===== src/rtl/islem_denetleyici.sv =====
// Operation sequencer: takes one request, starts the selected arithmetic unit,
// waits for its done pulse (or a timeout) and hands the result to the consumer.
module islem_denetleyici #(
    parameter int ISLEM_SAYISI = 4,
    parameter int ZAMAN_ASIMI  = 64
) (
    input  logic                      clk,
    input  logic                      rst,
    input  logic                      istek_gecerli,
    output logic                      istek_hazir,
    input  logic [2:0]                islem_kodu,
    input  logic [31:0]               sayi1,
    input  logic [31:0]               sayi2,
    output logic [ISLEM_SAYISI-1:0]   birim_basla,
    output logic [31:0]               birim_sayi1,
    output logic [31:0]               birim_sayi2,
    input  logic [ISLEM_SAYISI-1:0]   birim_bitti,
    input  logic [64*ISLEM_SAYISI-1:0] birim_sonuc,
    input  logic [ISLEM_SAYISI-1:0]   birim_tasma,
    output logic [63:0]               sonuc,
    output logic                      sonuc_gecerli,
    input  logic                      sonuc_hazir,
    output logic                      tasma,
    output logic                      hata,
    output logic                      mesgul,
    output logic [15:0]               islem_sayaci
);

    localparam int SW = $clog2(ZAMAN_ASIMI + 1);

    typedef enum logic [1:0] {BOS, BASLAT, BEKLE, TESLIM} durum_t;

    durum_t            durum_q, durum_d;
    logic [2:0]        kod_q, kod_d;
    logic [31:0]       s1_q, s1_d;
    logic [31:0]       s2_q, s2_d;
    logic [63:0]       sonuc_q, sonuc_d;
    logic              tasma_q, tasma_d;
    logic              hata_q, hata_d;
    logic [SW-1:0]     sayac_q, sayac_d;
    logic [15:0]       islem_sayaci_q, islem_sayaci_d;

    logic              sec_bitti;
    logic              sec_tasma;
    logic [63:0]       sec_sonuc;
    logic [ISLEM_SAYISI-1:0] basla_kod;
    logic              kod_gecerli;

    // Only the latched unit's done/result/overflow lines are ever looked at.
    always_comb begin
        sec_bitti = 1'b0;
        sec_tasma = 1'b0;
        sec_sonuc = '0;
        basla_kod = '0;
        for (int k = 0; k < ISLEM_SAYISI; k++) begin
            if (kod_q == 3'(k)) begin
                sec_bitti    = birim_bitti[k];
                sec_tasma    = birim_tasma[k];
                sec_sonuc    = birim_sonuc[64*k +: 64];
                basla_kod[k] = 1'b1;
            end
        end
    end

    assign kod_gecerli = {1'b0, islem_kodu} < 4'(ISLEM_SAYISI);

    always_comb begin
        durum_d        = durum_q;
        kod_d          = kod_q;
        s1_d           = s1_q;
        s2_d           = s2_q;
        sonuc_d        = sonuc_q;
        tasma_d        = tasma_q;
        hata_d         = hata_q;
        sayac_d        = sayac_q;
        islem_sayaci_d = islem_sayaci_q;
        unique case (durum_q)
            BOS: begin
                if (istek_gecerli) begin
                    kod_d = islem_kodu;
                    s1_d  = sayi1;
                    s2_d  = sayi2;
                    if (kod_gecerli) begin
                        durum_d = BASLAT;
                    end else begin
                        sonuc_d = '0;
                        tasma_d = 1'b0;
                        hata_d  = 1'b1;
                        durum_d = TESLIM;
                    end
                end
            end
            BASLAT: begin
                sayac_d = '0;
                durum_d = BEKLE;
            end
            BEKLE: begin
                // A done pulse on the last allowed cycle still beats the timeout.
                if (sec_bitti) begin
                    sonuc_d = sec_sonuc;
                    tasma_d = sec_tasma;
                    hata_d  = 1'b0;
                    durum_d = TESLIM;
                end else if (sayac_q == SW'(ZAMAN_ASIMI - 1)) begin
                    sonuc_d = '0;
                    tasma_d = 1'b0;
                    hata_d  = 1'b1;
                    durum_d = TESLIM;
                end else begin
                    sayac_d = sayac_q + SW'(1);
                end
            end
            TESLIM: begin
                if (sonuc_hazir) begin
                    islem_sayaci_d = islem_sayaci_q + 16'd1;
                    durum_d        = BOS;
                end
            end
            default: durum_d = BOS;
        endcase
    end

    always_ff @(posedge clk) begin
        if (rst) begin
            durum_q        <= BOS;
            kod_q          <= '0;
            s1_q           <= '0;
            s2_q           <= '0;
            sonuc_q        <= '0;
            tasma_q        <= 1'b0;
            hata_q         <= 1'b0;
            sayac_q        <= '0;
            islem_sayaci_q <= '0;
        end else begin
            durum_q        <= durum_d;
            kod_q          <= kod_d;
            s1_q           <= s1_d;
            s2_q           <= s2_d;
            sonuc_q        <= sonuc_d;
            tasma_q        <= tasma_d;
            hata_q         <= hata_d;
            sayac_q        <= sayac_d;
            islem_sayaci_q <= islem_sayaci_d;
        end
    end

    assign istek_hazir   = !rst && (durum_q == BOS);
    assign birim_basla   = (!rst && durum_q == BASLAT) ? basla_kod : '0;
    assign birim_sayi1   = s1_q;
    assign birim_sayi2   = s2_q;
    assign sonuc         = sonuc_q;
    assign sonuc_gecerli = (durum_q == TESLIM);
    assign tasma         = tasma_q;
    assign hata          = hata_q;
    assign mesgul        = (durum_q != BOS);
    assign islem_sayaci  = islem_sayaci_q;

endmodule


===== config.mk =====
export PLATFORM = ihp-sg13g2
export DESIGN_NAME = islem_denetleyici
export DESIGN_NICKNAME = d
export VERILOG_FILES = /design/src/rtl/islem_denetleyici.sv
export SDC_FILE = /design/constraint.sdc
export NUM_CORES = 1
export LEC_CHECK = 0
export BUFFER_PORTS_ARGS = -buffer_cell sg13g2_buf_2
export CAP_MARGIN = 20
export CORE_ASPECT_RATIO = 2
export CORE_MARGIN = 25
export CORE_UTILIZATION = 40
export CTS_BUF_LIST = sg13g2_buf_4
export CTS_CLUSTER_SIZE = 6
export DETAILED_ROUTE_END_ITERATION = 10
export PLACE_DENSITY = 0.71
export SYNTH_ARGS = -nofsm -noshare
export SYNTH_HDL_FRONTEND = slang
export SYNTH_SLANG_ARGS = --single-unit
export TNS_END_PERCENT = 30

===== constraint.sdc =====
create_clock -name clk -period 1.8 [get_ports clk]
set_clock_uncertainty 0.2 [all_clocks]
set_input_delay 0.36 -clock clk [delete_from_list [all_inputs] [get_ports clk]]
set_output_delay 0.36 -clock clk [all_outputs]
set_load 0.1 [all_outputs]

Yosys cells after proc, flatten, opt, wreduce, memory -nomap -nowiden
Index checks and enable logic that the tools add are counted.
- output and inout port bits: 153
- flip-flop bits (word level): 158
- word-level logic and storage cells: 79
- bits of input ports: 335
- reductions and logical operators: 13
- order comparisons: 1
- eq/ne operators: 13
- mux-type cells: 41
- $add $sub $neg: 2
- operators by type and width (kind ; number):
    64-bit two-way mux ; 8
    64-bit one-hot mux with 2 select lines ; 1
    1-bit two-way mux ; 20
    16-bit by 1-bit adder with 16-bit output (second input constant) ; 1
    7-bit two-way mux ; 2
    7-bit one-hot mux with 2 select lines ; 1
    2-bit two-way mux ; 5
    2-bit inequality test (second input constant) ; 4
    2-bit one-hot mux with 4 select lines ; 1
    7-bit by 1-bit adder with 7-bit output (second input constant) ; 1
    7-bit by 6-bit == test with 1-bit output (second input constant) ; 1
    3-bit by 2-bit == test with 1-bit output (second input constant) ; 2
    3-bit AND reduction ; 2
    2-bit nonzero test ; 3
    2-bit == test (second input constant) ; 2
    4-bit two-way mux ; 1
    1-bit one-hot mux with 2 select lines ; 2
    2-bit AND reduction ; 2
    4-bit AND reduction ; 1
    3-bit by 1-bit == test with 1-bit output (second input constant) ; 1
    3-bit zero test ; 1
    3-bit < comparator (second input constant) ; 1
    3-bit inequality test (second input constant) ; 1
    2-bit by 1-bit == test with 1-bit output (second input constant) ; 1
    4 further kinds ; 5

Logic depth before layout (Yosys ltp)
Gate-level depths: netlist of run 1.
- depth in word-level cells: 7
- gate-level depth with buffers: 10
- depth with buffers taken out: 5

Worst setup path before layout of run 1
OpenSTA, ideal clock, no wires.
- path type: reg2out
- from: register kod_q[0]
- to: output birim_basla[1]
- data required time: 1.240 ns
- cell stages (with the launch flop): 6
- slack: -0.452 ns
- arrival: 1.692 ns
- buffers on the path: 3
- cell sequence: dfrbpq_1 > buf_8 > buf_2 > buf_1 > inv_1 > nor3_1
- longest elaborated chain between the ends: 3
- ends and longest elaborated chain (item ; RTL line ; source):
    from (decl) ; 34 ; logic [2:0] kod_q, kod_d;
    from (signal assigned) ; 136 ; kod_q <= kod_d;
    3-bit by 1-bit == test with 1-bit output ; 56 ; if (kod_q == 3'(k)) begin
    1-bit two-way mux ; 56 ;
    4-bit two-way mux ; 148 ; assign birim_basla = (!rst && durum_q == BASLAT) ? basla_kod : '0;
    to (decl) ; 14 ; output logic [ISLEM_SAYISI-1:0] birim_basla,
Every way passes these cells.

Final worst setup path of run 1
- from: register kod_q[2]
- to: output birim_basla[1]
The elaborated chain is that of the path after synthesis.

==> results of run 1 <==
cell usage in the layout, fill, tap and decap left out:
master / instances
buf_2: 502
buf_8: 5
a21oi_1: 73
mux4_1: 65
buf_1: 88
nand3_1: 9
and3_1: 3
xnor2_1: 12
inv_1: 77
nor4_1: 2
a221oi_1: 3
and2_1: 7
nor2_2: 2
or2_1: 1
nor4_2: 2
nor2_1: 24
tiehi: 158
dfrbpq_2: 4
mux2_1: 3
dlygate4sd3_1: 69
and4_1: 2
xor2_1: 4
inv_4: 2
nand2_1: 210
nor3_2: 2
inv_2: 2
a22oi_1: 5
nor3_1: 9
o21ai_1: 73
nand2b_1: 1
nand4_1: 4
and3_2: 2
buf_16: 4
or3_1: 1
dfrbpq_1: 154
and2_2: 1
nor2b_1: 2
buf_4: 60
sequential cells by signal (all words and copies together) (netlist names):
signal	flops
sayac_q	7
tasma	1
sonuc	64
durum_q	2
hata	1
islem_sayaci	16
birim_sayi1	32
kod_q	3
birim_sayi2	32
area by class of cell:
type | instances | share of cell area [%]
clock buffer | 49 | 3.057
timing repair buffer | 679 | 29.14
clock inverter | 2 | 0.04679
inverter | 79 | 1.911
sequential | 158 | 33.30
tie | 158 | 4.929
multi-input combinational | 522 | 27.62
worst max path at each step:
stage	endpoint	startpoint	cells after the start	slack [ns]
after detailed placement	sonuc[9]	birim_bitti[2]	8	-0.02
after CTS	birim_basla[1]	durum_q[1]	5	-0.07
after floorplan	istek_hazir	durum_q[0]	4	-0.16
after global placement	sonuc[58]	birim_bitti[2]	8	0.02
after global routing	birim_basla[1]	durum_q[1]	5	-0.1
final	birim_basla[1]	kod_q[2]	5	0.05
power by group through the flow:
stage | combinational (mW) | sequential [mW] | clock, mW
after detailed placement | 1.82 | 5.11 | 0
after global routing | 2.10 | 5.06 | 2.08
after CTS | 1.94 | 5.05 | 1.91
after floorplan | 0.730 | 5.67 | 0
final | 1.99 | 5.05 | 1.89
after global placement | 1.81 | 5.10 | 0
worst max-delay path: stages (launching register included):
cell and delay [ns]:
dfrbpq_2 0.20, nor4_2 0.15, buf_4 0.15, inv_4 0.03
nor3_2 0.13, buf_16 0.13
kinds of logic (layout without fill, tap and decap cells):
logic type	count (synthesis)	after routing	synth area share, %
multiplexers	68	68	16.39
AND/OR/NAND/NOR	284	284	14.31
flip-flops	158	158	50.11
buffers and inverters	148	809	8.434
XOR/XNOR	16	16	1.504
AO/OA/AOI/OAI	154	154	9.208
other	1	158	0.04699
layer usage:
layer,vias up,share of wire (%),track usage [%]
Metal1,4485,-,-
Metal3,213,47,17.97
Metal4,0,2.8,0.3294
Metal5,-,0,0
Metal2,3985,50,26.38
per-stage QoR:
stage | TNS (ns) | instances
6_report | 0 | 1647
5_1_grt | -0.4532 | 1647
4_1_cts | -0.2036 | 1639
3_5_place_dp | -0.1991 | 1513
3_3_place_gp | 0 | 1513
2_1_floorplan | -0.2027 | 986
repair_timing:
| item | CTS | global route |
|---|---|---|
| endpoints found under the hold margin | 69 | 0 |
| pin swaps | 2 | 5 |
| hold buffers | 69 | 0 |
| gates resized for setup | 17 | 16 |
| setup buffers | 6 | 8 |
| endpoints found under the setup margin | 5 | 63 |
==> impl_results.md, run 1 <==
* Final Hold Fails at 0
* WHS Path Cells at 4
* CP Class: flip-flop to primary output
* Count leader, synth: nand2_1
* PwrDens at 383.9 nW/um^2
* Initial antenna violation count at 0
* Total CTS buffers at 49
* Final slew viol count at 0
* Fill count at 1940
* Hold_sp: rst
* Area Growth Syn to Fin at 50.63%
* Crit Path Max Fanout at 3
* Failing checks: fanout limit
* CP Launch Type: flip-flop
* DIE HEIGHT at 327.9 microns
* DRC viols at 0
* Power share of the clock group at 21.2%
* Clk Tree Root Cell: buf_4
* Internal power at 6.736 mW
* LEAKAGE at 1099 nW
* Row count at 73
* Drt first-iter violations at 635
* Num tapcells at 0
* Reg2reg setup slack at 0.10 ns
* Sw Pwr at 2.195 mW
* RSZ-0062 raised after global routing: true
* DR vias/cell at 5.272
* Max-fanout violation count at 1
* GPL Wtd Cong at 0.6591
* GRT Residual Overflow at 0
* Distinct cells, synth at 31
* Tightest Pin Transition at 0.3413 ns
* Fin area at 23270 sq um
* Yosys warns at 1
* Wl on Metal2 at 25.81 mm
* Vias at 8683
* Slew HR at 86.39%
* H-tree levels at 5
* Worst r2r src: sayac_q[0]
* Initial Util at 40.49%
* Fraction of layout cells with a size suffix above 1 at 35.70%
* Worst Hold Margin at 0.06604 ns
* # clock sinks at 158
* Endpoints failing setup at 0
* Synth top area cells: dfrbpq_1, mux4_1, nand2_1
* Clk Latency, worst-skew pair at 0.41 ns
* R2R depth at 8
* Top_reg_cell synth: dfrbpq_1
* Post-Syn Instances at 829
* Number of synthesized register bits at 158
* Sequential fraction of the synthesis area at 50.11%
* Port Buffers at 487
* Status: finished with violations
* Worst min-delay path class: input port to flip-flop
* Clock Tree Buf Depth at 3
* Fmax at 570.0 MHz
* Setup WS post-layout at 0.04564 ns
* Worst Hold Path EP: sayac_q[0]
* Switch share at 24.58%
* WL Metal3 at 24.41 mm
* Area leader, netlist: dfrbpq_1
* Largest net degree at the start of global routing at 17
* Max-cap check violation count at 0
* Min Clock Period, post-route at 1.754 ns
* Die W at 189.0 microns
* Area occupied by multi-input gates at 6427 sq um
* GRT Resource Usage Total at 10.94%
* R2r endpoint: sonuc[9]
* Final cycle utilization of the critical path at 97.46%
* Reg power frac at 56.5%
* Avg Cell Area, Syn at 18.63 sq um
* Synth top cells by count: nand2_1, dfrbpq_1, inv_1, a21oi_1, o21ai_1
* Total power at 8.933 mW
* Clk slew on worst S/H paths at 0.04 ns
* I/O pins at 488
* Dpl ws at -0.02352 ns
* Gate power share at 22.3%
* Core area at 38150 sq um
* Vias in the first global route at 9092
* Drt pass-1 iters at 5
* Antenna viol nets, final at 0
* Post-Route WL at 51.66 mm
* Fin util at 60.99%
* Worst IR Drop VDD at 0.01190 V
* CTS tree: built
* Cell area after placement at 21190 sq um
* Metal4 WL at 1.443 mm
* DR WL/cell at 31.36 microns
* Final #Nets at 1982
* Antenna Diode Count at 0
* Crit. End Element: primary output
* Die Area at 61960 sq um
* Global-route wire length before repair at 73.61 mm
* HPWL Detailed at 41.65 mm
* Cell area after synthesis at 15450 sq um
* Register area at 7747 sq um
* Crit path required time at 1.24 ns
* Synth top area share at 50.11%
* Critical Path AT at 1.19 ns
Note: power is estimated with default switching activity, not from simulation.
==> inputs of run 2 (changes only) <==
--- a/config.mk
+++ b/config.mk
@@ -7,13 +7,15 @@
 export LEC_CHECK = 0
 export BUFFER_PORTS_ARGS = -buffer_cell sg13g2_buf_2
 export CAP_MARGIN = 20
+export CELL_PAD_IN_SITES_DETAIL_PLACEMENT = 0
+export CELL_PAD_IN_SITES_GLOBAL_PLACEMENT = 2
 export CORE_ASPECT_RATIO = 2
 export CORE_MARGIN = 25
-export CORE_UTILIZATION = 40
+export CORE_UTILIZATION = 30
 export CTS_BUF_LIST = sg13g2_buf_4
 export CTS_CLUSTER_SIZE = 6
 export DETAILED_ROUTE_END_ITERATION = 10
-export PLACE_DENSITY = 0.71
+export PLACE_DENSITY_LB_ADDON = 0.1
 export SYNTH_ARGS = -nofsm -noshare
 export SYNTH_HDL_FRONTEND = slang
 export SYNTH_SLANG_ARGS = --single-unit
==> impl_results.md, run 2 (same netlist as run 1, synthesis figures left out) <==
* CP Class: flip-flop to primary output
* Critical Path AT at 1.20 ns
* Crit Path Max Fanout at 3
* Final slew viol count at 0
* Drt first-iter violations at 274
* GRT Resource Usage Total at 8.515%
* Most common library cell in the layout ignoring fill and taps: buf_2
* PwrDens at 384.7 nW/um^2
* Row count at 84
* Failing checks: fanout limit
* Final #Nets at 1966
* Clk slew on worst S/H paths at 0.04 ns
* GRT Max-Usage Layer: Metal2
* Area Growth Syn to Fin at 50.16%
* Clock Tree Buf Depth at 3
* I/O pins at 488
* Fmax at 568.6 MHz
* R2R depth at 8
* Tightest Pin Transition at 0.3623 ns
* Reg power frac at 56.6%
* DRC viols at 0
* Power share of the clock group at 21.3%
* Min Clock Period, post-route at 1.759 ns
* Post-Route WL at 51.04 mm
* Total CTS buffers at 49
* Status: finished with violations
* Endpoints failing setup at 0
* Vias at 8225
* Initial antenna violation count at 0
* Initial Util at 30.43%
* Fraction of layout cells with a size suffix above 1 at 35.93%
* Reg2reg setup slack at 0.14 ns
* WHS Path Cells at 2
* Grt Metal2 use at 17.56%
* Global-route wire length before repair at 72.26 mm
* Worst Hold Path EP: sayac_q[6]
* Vias in the first global route at 9116
* Antenna viol nets, final at 0
* DIE HEIGHT at 370.9 microns
* Drt pass-1 iters at 4
* Max reg flops at 64
* Max-cap check violation count at 0
* Commonest cells after routing, fill and taps aside: buf_2, nand2_1, tiehi
* Hold_sp: sayac_q[6]
* Worst r2r src: kod_q[1]
* Core area at 50750 sq um
* GRT Residual Overflow at 0
* Clk Tree Root Cell: buf_4
* Crit path required time at 1.24 ns
* Antenna Diode Count at 0
* Total power at 8.922 mW
* GR Layer Usage Metal3 at 16.35%
* CTS tree: built
* Clk Latency, worst-skew pair at 0.41 ns
* Die W at 210.4 microns
* Die Area at 78050 sq um
* Port Buffers at 487
* DR vias/cell at 5.043
* Final Hold Fails at 0
* Sw Pwr at 2.181 mW
* Max-fanout violation count at 1
* Worst min-delay path class: flip-flop to flip-flop
* HPWL Detailed at 43.23 mm
* Largest net degree at the start of global routing at 17
* Gate power share at 22.1%
* Crit. End Element: primary output
* Slew HR at 85.55%
* DR WL/cell at 31.29 microns
* Internal power at 6.739 mW
* Final cycle utilization of the critical path at 97.70%
* GPL Wtd Cong at 0.6564
* CP Launch Type: flip-flop
* Setup TNS at 0 ns
* H-tree levels at 5
* Switch share at 24.44%
* GR Metal4 Demand/Resource at 0.1784%
* Num tapcells at 0
* Worst IR Drop VDD at 0.009239 V
* # clock sinks at 158
* R2r endpoint: sonuc[20]
* RSZ-0062 raised after global routing: true
* LEAKAGE at 1842 nW
run 2: worst max path at each step:
stage	start	to	cells past startpoint
finish	kod_q[2]	birim_basla[0]	5
floorplan	durum_q[0]	istek_hazir	4
detailed placement	birim_bitti[0]	sonuc[1]	8
CTS	durum_q[1]	birim_basla[0]	5
global route	durum_q[1]	birim_basla[0]	5
global placement	birim_bitti[2]	sonuc[49]	8
run 2: critical path, stage by stage (launching register included):
cell and delay [ns]:
dfrbpq_2 0.19, nor4_2 0.14, buf_2 0.14, inv_4 0.04
nor3_2 0.15, buf_16 0.13
run 2: metrics by stage:
step,std cells,utilization [%],area [sq um],hold WS [ns],worst slack (ns)
after global placement,1505,41.81,21220,0.08454,0.1001
final,1631,45.70,23190,0.09074,0.04137
after global routing,1631,45.70,23190,0.01786,-0.1169
after CTS,1630,45.65,23170,0.04725,-0.03934
after floorplan,986,-,16600,0.05683,-0.1614
after detailed placement,1505,41.81,21220,0.08206,0.04382
run 2: final cells by class:
type | count | area [sq um]
clock buffers | 49 | 711.2
clock inverters | 2 | 10.89
fillers | 3162 | 27560
inverters | 79 | 439.1
multi-input cells | 522 | 6425
flip-flops and latches | 158 | 7749
tie cells | 158 | 1147
repair buffers | 663 | 6711
run 2: what timing repair did:
| action | in CTS | in global routing |
|---|---|---|
| setup buffers | 5 | 1 |
| resized for setup | 16 | 7 |
| hold endpoints to repair | 69 | 0 |
| setup endpoints to repair | 5 | 23 |
| hold buffers | 69 | 0 |
| pin swaps | 2 | 5 |
run 2: routing by layer:
metal / vias to the layer above / wire (microns)
Metal3: 67 / 27400
Metal4: 0 / 487
Metal1: 4453 / -
Metal5: - / 0
Metal2: 3705 / 23160
run 2: power groups by stage:
stage,sequential (mW),clock [mW],combinational (mW)
CTS,5.05,1.97,1.98
floorplan,5.67,0,0.730
global route,5.05,2.14,2.11
global placement,5.10,0,1.87
finish,5.05,1.90,1.97
detailed placement,5.11,0,1.86
